==> config.mk <==
export PLATFORM = ihp-sg13g2
export DESIGN_NAME = alu_arbiter
export DESIGN_NICKNAME = d
export VERILOG_FILES = /design/src/rtl/alu_arbiter.sv
export SDC_FILE = /design/constraint.sdc
export NUM_CORES = 1
export LEC_CHECK = 0
export CAP_MARGIN = 20
export CORE_ASPECT_RATIO = 1.5
export CORE_UTILIZATION = 60
export DETAILED_ROUTE_END_ITERATION = 8
export DONT_BUFFER_PORTS = 1
export PLACE_DENSITY_LB_ADDON = 0.05
export RECOVER_POWER = 100
export SYNTH_ARGS = -nofsm -noshare
export SYNTH_HDL_FRONTEND = slang
export SYNTH_SLANG_ARGS = --single-unit
==> constraint.sdc <==
create_clock -name clk -period 1.7 [get_ports clk]
set_clock_uncertainty 0.05 [all_clocks]
set_input_delay 0.34 -clock clk [delete_from_list [all_inputs] [get_ports clk]]
set_output_delay 0.34 -clock clk [all_outputs]
set_load 0.01 [all_outputs]
==> src/rtl/alu_arbiter.sv <==
`default_nettype none
// ============================================================================
// Module   : alu_arbiter (with its shared 4-bit alu)
// Brief    : Round-robin arbiter time-sharing one combinational ALU between
//            up to four requesters, with a single tagged response channel.
// Revision : 1.0 - initial release
// ============================================================================

module alu (
    input  logic [3:0] a,
    input  logic [3:0] b,
    input  logic [1:0] sel,
    output logic [3:0] result,
    output logic       carry_out,
    output logic       zero
);
    logic [4:0] w_sum;
    logic [4:0] w_diff;
    logic [3:0] w_neg_b;

    // Subtraction is a + two's-complement(b), so b=0 yields carry 0.
    assign w_neg_b = ~b + 4'd1;
    assign w_sum   = {1'b0, a} + {1'b0, b};
    assign w_diff  = {1'b0, a} + {1'b0, w_neg_b};

    always_comb begin
        result    = 4'd0;
        carry_out = 1'b0;
        case (sel)
            2'b00: begin
                result    = w_sum[3:0];
                carry_out = w_sum[4];
            end
            2'b01: begin
                result    = w_diff[3:0];
                carry_out = w_diff[4];
            end
            2'b10:   result = a & b;
            default: result = a | b;
        endcase
    end

    assign zero = (result == 4'd0);
endmodule

module alu_arbiter #(
    parameter int NUM_REQ = 4
) (
    input  logic                   clk,
    input  logic                   rst,
    input  logic [NUM_REQ-1:0]     req_valid,
    output logic [NUM_REQ-1:0]     req_ready,
    input  logic [4*NUM_REQ-1:0]   req_a,
    input  logic [4*NUM_REQ-1:0]   req_b,
    input  logic [2*NUM_REQ-1:0]   req_sel,
    output logic                   rsp_valid,
    input  logic                   rsp_ready,
    output logic [1:0]             rsp_id,
    output logic [3:0]             rsp_result,
    output logic                   rsp_carry,
    output logic                   rsp_zero,
    output logic                   busy
);
    localparam logic [1:0] IDLE = 2'd0;
    localparam logic [1:0] EXEC = 2'd1;
    localparam logic [1:0] RESP = 2'd2;

    localparam logic [1:0] c_last_init = 2'(NUM_REQ - 1);

    logic [1:0] r_state;
    logic [1:0] r_last_grant;
    logic [1:0] r_op_id;
    logic [3:0] r_a;
    logic [3:0] r_b;
    logic [1:0] r_sel;

    logic [2:0] w_cand;
    logic [1:0] w_grant_idx;
    logic       w_grant_found;
    logic [3:0] w_a;
    logic [3:0] w_b;
    logic [1:0] w_sel;
    logic [3:0] w_alu_result;
    logic       w_alu_carry;
    logic       w_alu_zero;

    // Search upward from the requester after the last winner, wrapping.
    always_comb begin
        w_cand        = 3'd0;
        w_grant_idx   = r_last_grant;
        w_grant_found = 1'b0;
        for (int k = 1; k <= NUM_REQ; k++) begin
            w_cand = {1'b0, r_last_grant} + 3'(k);
            if (w_cand >= 3'(NUM_REQ)) begin
                w_cand = w_cand - 3'(NUM_REQ);
            end
            if (!w_grant_found && req_valid[w_cand[1:0]]) begin
                w_grant_found = 1'b1;
                w_grant_idx   = w_cand[1:0];
            end
        end
    end

    always_comb begin
        w_a   = 4'd0;
        w_b   = 4'd0;
        w_sel = 2'd0;
        for (int i = 0; i < NUM_REQ; i++) begin
            if (w_grant_idx == 2'(i)) begin
                w_a   = req_a[4*i +: 4];
                w_b   = req_b[4*i +: 4];
                w_sel = req_sel[2*i +: 2];
            end
        end
    end

    always_comb begin
        req_ready = '0;
        if (!rst && (r_state == IDLE) && w_grant_found) begin
            req_ready[w_grant_idx] = 1'b1;
        end
    end

    alu u_alu (
        .a         (r_a),
        .b         (r_b),
        .sel       (r_sel),
        .result    (w_alu_result),
        .carry_out (w_alu_carry),
        .zero      (w_alu_zero)
    );

    always_ff @(posedge clk) begin
        if (rst) begin
            r_state      <= IDLE;
            r_last_grant <= c_last_init;
            r_op_id      <= 2'd0;
            r_a          <= 4'd0;
            r_b          <= 4'd0;
            r_sel        <= 2'd0;
            rsp_valid    <= 1'b0;
            rsp_id       <= 2'd0;
            rsp_result   <= 4'd0;
            rsp_carry    <= 1'b0;
            rsp_zero     <= 1'b0;
        end else begin
            case (r_state)
                IDLE: begin
                    if (w_grant_found) begin
                        r_a          <= w_a;
                        r_b          <= w_b;
                        r_sel        <= w_sel;
                        r_op_id      <= w_grant_idx;
                        r_last_grant <= w_grant_idx;
                        r_state      <= EXEC;
                    end
                end
                EXEC: begin
                    rsp_result <= w_alu_result;
                    rsp_carry  <= w_alu_carry;
                    rsp_zero   <= w_alu_zero;
                    rsp_id     <= r_op_id;
                    rsp_valid  <= 1'b1;
                    r_state    <= RESP;
                end
                RESP: begin
                    if (rsp_valid && rsp_ready) begin
                        rsp_valid <= 1'b0;
                        r_state   <= IDLE;
                    end
                end
                default: r_state <= IDLE;
            endcase
        end
    end

    assign busy = (r_state != IDLE);
endmodule
`default_nettype wire

==> results of run 1 <==
-- power groups by stage --
stage                     Clock (W)  Sequential (W)  Combinational [W]
final                      0.000239        0.000973           0.000579
after global routing       0.000271        0.000984           0.000640
after CTS                  0.000249        0.000973           0.000574
after detailed placement          0        0.000984           0.000573
after global placement            0        0.000983           0.000567
after floorplan                   0        0.000941           0.000556
-- state kept, by name, indices dropped and copies added (netlist names) --
register / count
r_a: 4
rsp_id: 2
rsp_result: 4
rsp_zero: 1
r_sel: 2
r_state: 2
r_op_id: 2
rsp_carry: 1
r_last_grant: 2
rsp_valid: 1
r_b: 4
-- synth_stat cells, types with 5 or more instances --
cell type and count:
or2_1 5, buf_2 7, nand3_1 6, o21ai_1 16
nor3_1 7, mux4_1 10, a22oi_1 5, inv_1 10
nor4_1 6, dfrbpq_1 25, a21oi_1 31, a21o_1 7
nand2b_1 9, buf_1 10, nand2_1 41, nor2_1 22
-- worst max-delay path by stage --
stage               slack, ns            to             from  depth (start not counted)
floorplan                0.21  req_ready[0]     req_valid[2]                          8
global placement         0.21        r_a[1]     req_valid[2]                          8
detailed placement       0.19        r_a[0]     req_valid[2]                          8
CTS                      0.08  req_ready[3]  r_last_grant[1]                          7
global route             0.04      rsp_zero           r_b[1]                          8
finish                   0.14      rsp_zero           r_b[1]                          8
-- metal layers --
| metal | global-route usage | part of all wire | wire length [µm] | vias up |
|---|---|---|---|---|
| Metal5 | 0 | 0 | 0 | - |
| Metal4 | 0.002917 | 0.035 | 242 | 0 |
| Metal3 | 0.1106 | 0.42 | 2898 | 52 |
| Metal2 | 0.2005 | 0.54 | 3721 | 794 |
| Metal1 | - | - | - | 946 |
-- repair_timing --
action	in CTS	in global routing
endpoints found under the setup margin	0	3
setup buffers	0	0
resized for setup	0	3
-- critical path, stage by stage (launching register included) --
cell,delay [ns]
dfrbpq_1,0.27
buf_1,0.18
nor2b_1,0.15
a21oi_1,0.05
o21ai_1,0.26
a21oi_1,0.09
a221oi_1,0.14
a21o_1,0.16
a21o_1,0.10
-- final cells by class --
class,count,share of cell area
Multi-Input combinational cell,192,0.5468
Sequential cell,25,0.3211
Tie cell,25,0.04751
Timing Repair Buffer,24,0.04703
Clock buffer,5,0.01900
Inverter,10,0.01425
Clock inverter,3,0.004276
-- cells by family after synthesis --
| kind of cell | after synthesis | share of synthesized area |
|---|---|---|
| and+or+nand+nor | 111 | 0.2576 |
| other | 1 | 0.001977 |
| DFF | 25 | 0.3337 |
| AOI/OAI and AO/OA | 64 | 0.1749 |
| muxes | 13 | 0.1186 |
| xor gates and xnor gates | 4 | 0.01582 |
| buffers and inverters | 33 | 0.09739 |
-- per-stage QoR --
step	utilization	hold slack [ns]	std cells	setup WS, ns	cell area [µm²]
floorplan	-	0.2248	275	0.2064	3845
global placement	0.6480	0.2281	276	0.2072	3725
detailed placement	0.6480	0.2363	276	0.1947	3725
CTS	0.6635	0.1441	284	0.08078	3814
global route	0.6645	0.1338	284	0.04242	3819
finish	0.6645	0.1471	284	0.1443	3819
-- cells in the final DEF (no fill, tap or decap), types with 3 or more instances in the layout --
cell type	netlist	layout
nand2_1	41	41
a21oi_1	31	31
tiehi	1	25
dfrbpq_1	25	24
nor2_1	22	22
buf_1	10	21
o21ai_1	16	16
inv_1	10	13
mux4_1	10	10
nand2b_1	9	9
a21o_1	7	7
nor3_1	7	6
nor4_1	6	6
nand3_1	6	6
or2_1	5	5
a22oi_1	5	5
buf_4	2	5
nor2b_1	4	4
nand3b_1	4	4
a221oi_1	4	4
mux2_1	3	3
and3_1	3	3
xor2_1	3	3
buf_2	7	3
==> run_results.csv, run 1 <==
group,metric,value,unit
outcome,status,"finished clean",
die,dieArea,12930,µm²
yosys,ys_seq_elements,25,
power,p_leak,131.3,nW
die,initial_core_util,0.6386,
setup_path,critPathMaxFanout,8,
die,die_w,98.86,µm
job,cap_violations,0,
power,power.switching,0.0004935,W
sta,hold_viol_final,0,
sta,clock.fmax,642.8,MHz
finish,diodes,0,
yosys,synth_area_leaders,"dfrbpq_1 33%, mux4_1 10%, nand2_1 8.1%",
sta,setup_viol,0,
die,tap_cells,0,
die,coreArea,5748,µm²
clocking,htreeDepth,2,
route,ant_nets,0,
placed_design,port_buffers,0,
setup_path,crit_path_end_kind,"register",
clocking,cts_tree,"built",
finish,fillCellCount,314,
setup_path,rr_endpoint,"rsp_zero",
setup_path,cp.required,1.73,ns
setup_path,regToRegSetupSlack,0.14,ns
sta,slew-limit-headroom,0.8871,
die,num_rows,24,
clocking,cts_hold_buf,0,
route,drt_wl_total,6862,µm
power,power.density,469.0,nW/µm²
setup_path,startpoint_type,"register",
setup_path,arrival,1.58,ns
clocking,clk_pin_slew,0.05,ns
power,pwr-share-clk,0.133,
global_route,grt_max_degree,25,
global_route,antenna_found_initial,0,
power,ir_drop,6.751,mV
sta,worst_pin_slew,0.2831,ns
route,drc,0,
setup_path,r2r-start,"r_b[1]",
die,ioPinCount,61,
setup_path,r2r_cells,8,
min_path,hold_path_end,"rsp_id[1]",
power,combPwrFrac,0.323,
route,drtPass1Iterations,4,
finish,layout-drive-gt1-share,0.04577,
placed_design,place.gp.congestion,0.5797,
finish,multi_input_area,2088,µm²
global_route,track_usage,0.07626,
sta,setup-tns-final,0,ns
yosys,syn-instance-count,251,
clocking,cts_sinks,25,
yosys,yosysUniqueCellTypes,32,
route,post_drt_wl_per_cell,24.16,µm
yosys,yosys.area.top_type,"dfrbpq_1",
clocking,cts_buffer_depth,2,
clocking,cts_made_buffers,5,
yosys,synth_top_flop_cell,"dfrbpq_1",
global_route,grt_pass1_vias,1780,
sta,drv_fanout,0,
die,die_h,130.8,µm
finish,seq_area,1227,µm²
global_route,grt_pass1_wl,10860,µm
power,seqPwrFrac,0.543,
sta,finalMaxSlewViolations,0,
clocking,clk_latency,0.19,ns
min_path,hold_path_class,"in -> reg",
sta,post-route-period-util,0.9151,
yosys,synth_area_per_cell,14.62,µm²
yosys,synth_top_area_frac,0.3337,
power,internal_power,0.001297,W
route,via_per_inst,6.310,
route,vias,1792,
min_path,min_from,"rst",
power,power,0.001791,W
sta,fin_crit,1.556,ns
global_route,grt.overflow.total,0,
finish,nets,330,
yosys,synth_area,3671,µm²
min_path,min_path_cells,1,
sta,rsz0062_at_grt,"no",
yosys,ys_seq_area_frac,0.3337,
clocking,cts-root-buf,"buf_4",
route,drt-initial-drc-count,139,
setup_path,crit_type,"reg -> reg",
finish,syn_to_final_growth,4.053,%
yosys,synth_warnings,1,
power,swShare,0.2755,
placed_design,dp_hpwl,5615,µm
Note: power is estimated with default switching activity, not from simulation.
==> inputs of run 2 (changes only) <==
--- a/config.mk
+++ b/config.mk
@@ -8,6 +8,7 @@
 export CAP_MARGIN = 20
 export CORE_ASPECT_RATIO = 1.5
 export CORE_UTILIZATION = 60
+export CTS_BUF_LIST = sg13g2_buf_8
 export DETAILED_ROUTE_END_ITERATION = 8
 export DONT_BUFFER_PORTS = 1
 export PLACE_DENSITY_LB_ADDON = 0.05
==> run 2 against run 1 <==
  * Hold slack better by 0.053 ns
  * Critical endpoint is now req_ready[3]
  * Largest power group unchanged
  * Clock-buffer cell count is the same
  * Sequential power is essentially flat
  * Via count shrank 0.28%
  * Fmax fell by 0.27%
  * Design area rose by 0.90%
  * Register-to-register slack is essentially flat
  * Combinational power hardly changed
  * Final cell count is the same
  * Routed wire length is essentially flat
==> run_results.csv, run 2 (synthesized netlist as in run 1, its figures left out) <==
group,metric,value,unit
finish,fillCellCount,307,
global_route,track_usage,0.07642,
setup_path,crit_path_end_kind,"primary output",
route,ant_nets,0,
route,drt-initial-drc-count,137,
die,coreArea,5748,µm²
clocking,cts_resized,0,
die,ioPinCount,61,
route,drt_wl_total,6863,µm
min_path,hold_path_class,"in -> reg",
clocking,cts_hold_buf,0,
global_route,grt_pass1_vias,1784,
die,dieArea,12930,µm²
placed_design,port_buffers,0,
min_path,min_from,"rst",
setup_path,r2r-start,"r_b[1]",
outcome,status,"finished clean",
sta,setup-tns-final,0,ns
finish,most-common-layout-cells,"41 x nand2_1, 31 x a21oi_1, 25 x dfrbpq_1, 25 x tiehi",
route,post_drt_wl_per_cell,24.17,µm
clocking,cts_buffer_depth,2,
clocking,clk_latency,0.14,ns
clocking,cts_sinks,25,
finish,syn_to_final_growth,4.993,%
global_route,grt.overflow.total,0,
placed_design,place.gp.congestion,0.5797,
setup_path,critPathMaxFanout,7,
sta,drv_fanout,0,
finish,layout-drive-gt1-share,0.03521,
route,vias,1787,
power,p_leak,131.7,nW
setup_path,arrival,1.17,ns
finish,utilization,0.6705,
setup_path,regToRegSetupSlack,0.15,ns
global_route,antenna_found_initial,0,
clocking,cts-root-buf,"buf_8",
die,initial_core_util,0.6386,
job,cap_violations,0,
die,die_h,130.8,µm
setup_path,r2r_cells,8,
sta,rsz0062_at_grt,"no",
route,drtPass1Iterations,4,
clocking,cts_tree,"built",
power,power.density,497.1,nW/µm²
global_route,grt_pass1_wl,10890,µm
finish,nets,330,
sta,post-route-period-util,0.9176,
setup_path,crit_type,"reg -> out",
route,highest_layer,"Metal4",
route,wl_metal3,2936,µm
sta,worst_pin_slew,0.2836,ns
setup_path,startpoint_type,"register",
sta,hold_viol_final,0,
route,drc,0,
placed_design,dp_hpwl,5615,µm
sta,finalMaxSlewViolations,0,
setup_path,rr_endpoint,"rsp_zero",
die,die_w,98.86,µm
die,tap_cells,0,
route,via_per_inst,6.292,
sta,slew-limit-headroom,0.8869,
clocking,clk_pin_slew,0.03,ns
sta,whs,0.2004,ns
die,num_rows,24,
sta,clock.fmax,641.1,MHz
clocking,htreeDepth,2,
setup_path,cp.required,1.31,ns
clocking,cts_setup_buffers,0,
finish,layout_commonest_cell,"nand2_1",
power,ir_drop,8.422,mV
power,power,0.001916,W
finish,reg_top3,"r_a x4, r_b x4, rsp_result x4",
route,metal2_length,3687,µm
sta,fin_crit,1.560,ns
setup_path,cp-startpoint,"r_last_grant[1]",
sta,setup_viol,0,
setup_path,cp-endpoint,"req_ready[3]",
global_route,grt_max_degree,25,
finish,diodes,0,
clocking,cts_made_buffers,5,
route,metal4_length,239,µm
[run 2: worst min path at each step]
stage	slack [ns]	endpoint	depth (start not counted)
4_1_cts	0.20	rsp_id[1]	1
6_report	0.20	rsp_id[1]	1
3_3_place_gp	0.23	rsp_id[0]	2
5_1_grt	0.20	rsp_id[1]	1
2_1_floorplan	0.22	rsp_id[0]	2
3_5_place_dp	0.24	rsp_id[0]	2
[run 2: power by group]
| part | switching, W | internal, W | total [W] |
|---|---|---|---|
| clock | 0.000140 | 0.000222 | 0.000362 |
| combinational | 0.000298 | 0.000280 | 0.000578 |
| sequential | 0.0000709 | 0.000905 | 0.000976 |
[run 2: worst max-delay path: stages (launching register included)]
cell	delay, ns
dfrbpq_1	0.22
buf_1	0.11
a22oi_1	0.08
nor2_1	0.05
nor3_1	0.15
buf_1	0.23
nor4_1	0.09
buf_1	0.10
[run 2: through the flow]
| step | instances | cell area, µm² | setup slack (ns) |
|---|---|---|---|
| finish | 284 | 3854 | 0.1402 |
| global route | 284 | 3854 | 0.004890 |
| CTS | 284 | 3859 | 0.1398 |
| detailed placement | 276 | 3725 | 0.1947 |
| global placement | 276 | 3725 | 0.2072 |
| floorplan | 275 | 3845 | 0.2064 |
[run 2: per-layer routing]
metal,track usage,vias up
Metal1,-,949
Metal2,0.2012,790
Metal3,0.1106,48
Metal4,0.002917,0
Metal5,0,-
[run 2: layout make-up]
cell class                 count  area, µm²  area share
multi-input combinational    192       2081      0.5400
sequential                    25       1225      0.3178
tie                           25      181.4     0.04708
timing repair buffer          24      177.8     0.04614
clock buffer                   5      117.9     0.03060
inverter                      10      54.43     0.01412
clock inverter                 3      16.33    0.004237
==> inputs of run 3 (changes only) <==
--- a/config.mk
+++ b/config.mk
@@ -11,6 +11,7 @@
 export CTS_BUF_LIST = sg13g2_buf_8
 export DETAILED_ROUTE_END_ITERATION = 8
 export DONT_BUFFER_PORTS = 1
+export GPL_TIMING_DRIVEN = 0
 export PLACE_DENSITY_LB_ADDON = 0.05
 export RECOVER_POWER = 100
 export SYNTH_ARGS = -nofsm -noshare
==> run 3 against run 2 <==
  * Global-route usage rose by 1.4 points
  * Final cell count grew 6.7%
  * Fmax fell by 3.2%
  * Die area unchanged
  * Routed wire length rose by 17%
  * Non-clock buffer count increased by 19
  * First-iteration DRC count up 69%
  * Setup slack worse by 0.051 ns
  * Register-to-register slack worse by 0.06 ns
  * Sequential share of layout area fell by 2.7 points
  * Flip-flop and latch count did not move
==> run_results.csv, run 3 (synthesized netlist as in run 1, its figures left out) <==
group,metric,value,unit
outcome,status,"finished clean",
route,vias,1990,
finish,instances_no_fill,303,
finish,post-route-cell-area,4213,µm²
finish,fillCellCount,284,
finish,reg_top3,"r_a x4, r_b x4, rsp_result x4",
die,die_h,130.8,µm
global_route,grt_pass1_vias,1944,
global_route,grt.overflow.total,0,
clocking,clk_pin_slew,0.03,ns
setup_path,r2r_cells,6,
route,ant_nets,0,
die,coreArea,5748,µm²
placed_design,place.gp.congestion,0.5826,
route,metal4_length,672,µm
die,die_w,98.86,µm
global_route,gr-usage-metal4,0.006562,
sta,hold_viol_final,0,
route,drt-initial-drc-count,232,
route,via_per_inst,6.568,
clocking,clk_latency,0.14,ns
global_route,use_metal2,0.2424,
global_route,metal3_usage,0.1260,
route,wl_metal3,3148,µm
setup_path,crit_path_end_kind,"register",
route,drt_wl_total,8038,µm
clocking,htreeDepth,2,
min_path,hold_path_class,"in -> reg",
clocking,cts_made_buffers,5,
global_route,track_usage,0.09070,
finish,syn_to_final_growth,14.78,%
sta,fin_crit,1.611,ns
sta,setup-tns-final,0,ns
finish,layout_commonest_cell,"nand2_1",
sta,drv_fanout,0,
global_route,antenna_found_initial,0,
route,drc,0,
setup_path,cp.required,1.68,ns
global_route,grt_pass1_wl,12740,µm
die,initial_core_util,0.6386,
sta,setup_viol,0,
route,post_drt_wl_per_cell,26.53,µm
die,num_rows,24,
job,cap_violations,0,
min_path,min_path_cells,1,
clocking,cts_tree,"built",
setup_path,regToRegSetupSlack,0.09,ns
sta,finalMaxSlewViolations,0,
placed_design,dp_hpwl,6450,µm
sta,worst_slack,0.08911,ns
placed_design,port_buffers,0,
finish,most-common-layout-cells,"41 x nand2_1, 31 x a21oi_1, 25 x dfrbpq_1, 25 x tiehi, 24 x buf_1",
sta,rsz0062_at_grt,"yes",
die,dieArea,12930,µm²
clocking,cts_sinks,25,
global_route,grt_max_degree,9,
route,drtPass1Iterations,4,
placed_design,post-place-ws,-0.1690,ns
sta,slew-limit-headroom,0.8800,
route,metal2_length,4218,µm
power,power.density,490.6,nW/µm²
clocking,cts_buffer_depth,2,
sta,clock.fmax,620.8,MHz
die,tap_cells,0,
finish,layout-drive-gt1-share,0.1056,
clocking,cts-root-buf,"buf_8",
placed_design,dpl_cell_area,3968,µm²
finish,seq_area,1225,µm²
finish,nets,349,
setup_path,crit_type,"reg -> reg",
finish,diodes,0,
power,p_leak,117.3,nW
die,ioPinCount,61,
placed_design,place_inst,292,
power,ir_drop,4.549,mV
setup_path,critPathMaxFanout,8,
sta,worst_pin_slew,0.3008,ns
sta,post-route-period-util,0.9476,
finish,multi_input_area,2143,µm²
global_route,busiest_layer,"Metal2",
setup_path,startpoint_type,"register",
setup_path,arrival,1.59,ns
-- run 3: cell types whose count changed in the layout (fill, tap and decap cells not counted), sizes merged --
cell / previous run / this run
dlygate4sd3: 0 / 1
buf: 29 / 47
-- run 3: final cells by class --
type,count,area share
multi-input cells,192,0.5086
plain buffers,22,0.06891
flip-flops and latches,25,0.2907
clock buffers,5,0.02799
tie cells,25,0.04307
clock inverters,3,0.003876
inverters,10,0.01292
repair buffers,21,0.04393
-- run 3: final timing paths --
kind / start / end
setup / recovery: r_state[0] / rsp_zero
hold reg to reg: r_op_id[1] / rsp_id[1]
hold / removal: rsp_ready / rsp_valid
setup reg to reg: r_state[0] / rsp_zero
-- run 3: routing by layer --
metal | share of wire | vias up
Metal5 | 0 | -
Metal4 | 0.084 | 0
Metal3 | 0.39 | 108
Metal2 | 0.52 | 901
Metal1 | - | 981
-- run 3: timing repair --
item                                    4_1_cts  5_1_grt
setup buffers                                 1        3
endpoints found under the setup margin        4        6
pin swaps                                     2        6
hold buffers                                  0        0
gates resized for setup                       8        8
-- run 3: critical path: stages, from the launching register on --
cell and delay, ns:
dfrbpq_1 0.20, nor2b_1 0.12, dlygate4sd3_1 0.43, buf_1 0.19, nand4_1 0.20, nor4_2 0.16, a21o_1 0.14
-- run 3: metrics by stage --
step                      power, W    util  hold slack, ns
final                     0.002067  0.7330          0.2463
after global placement    0.001598  0.6689          0.2451
after global routing      0.002181  0.7330          0.2436
after CTS                 0.002049  0.7257          0.2398
after floorplan           0.001497       -          0.2248
after detailed placement  0.001646  0.6903          0.2415
-- run 3: report_power, final --
| part | internal (W) | switching [W] |
|---|---|---|
| combinational | 0.000364 | 0.000376 |
| clock | 0.000223 | 0.000158 |
| sequential | 0.000904 | 0.0000431 |
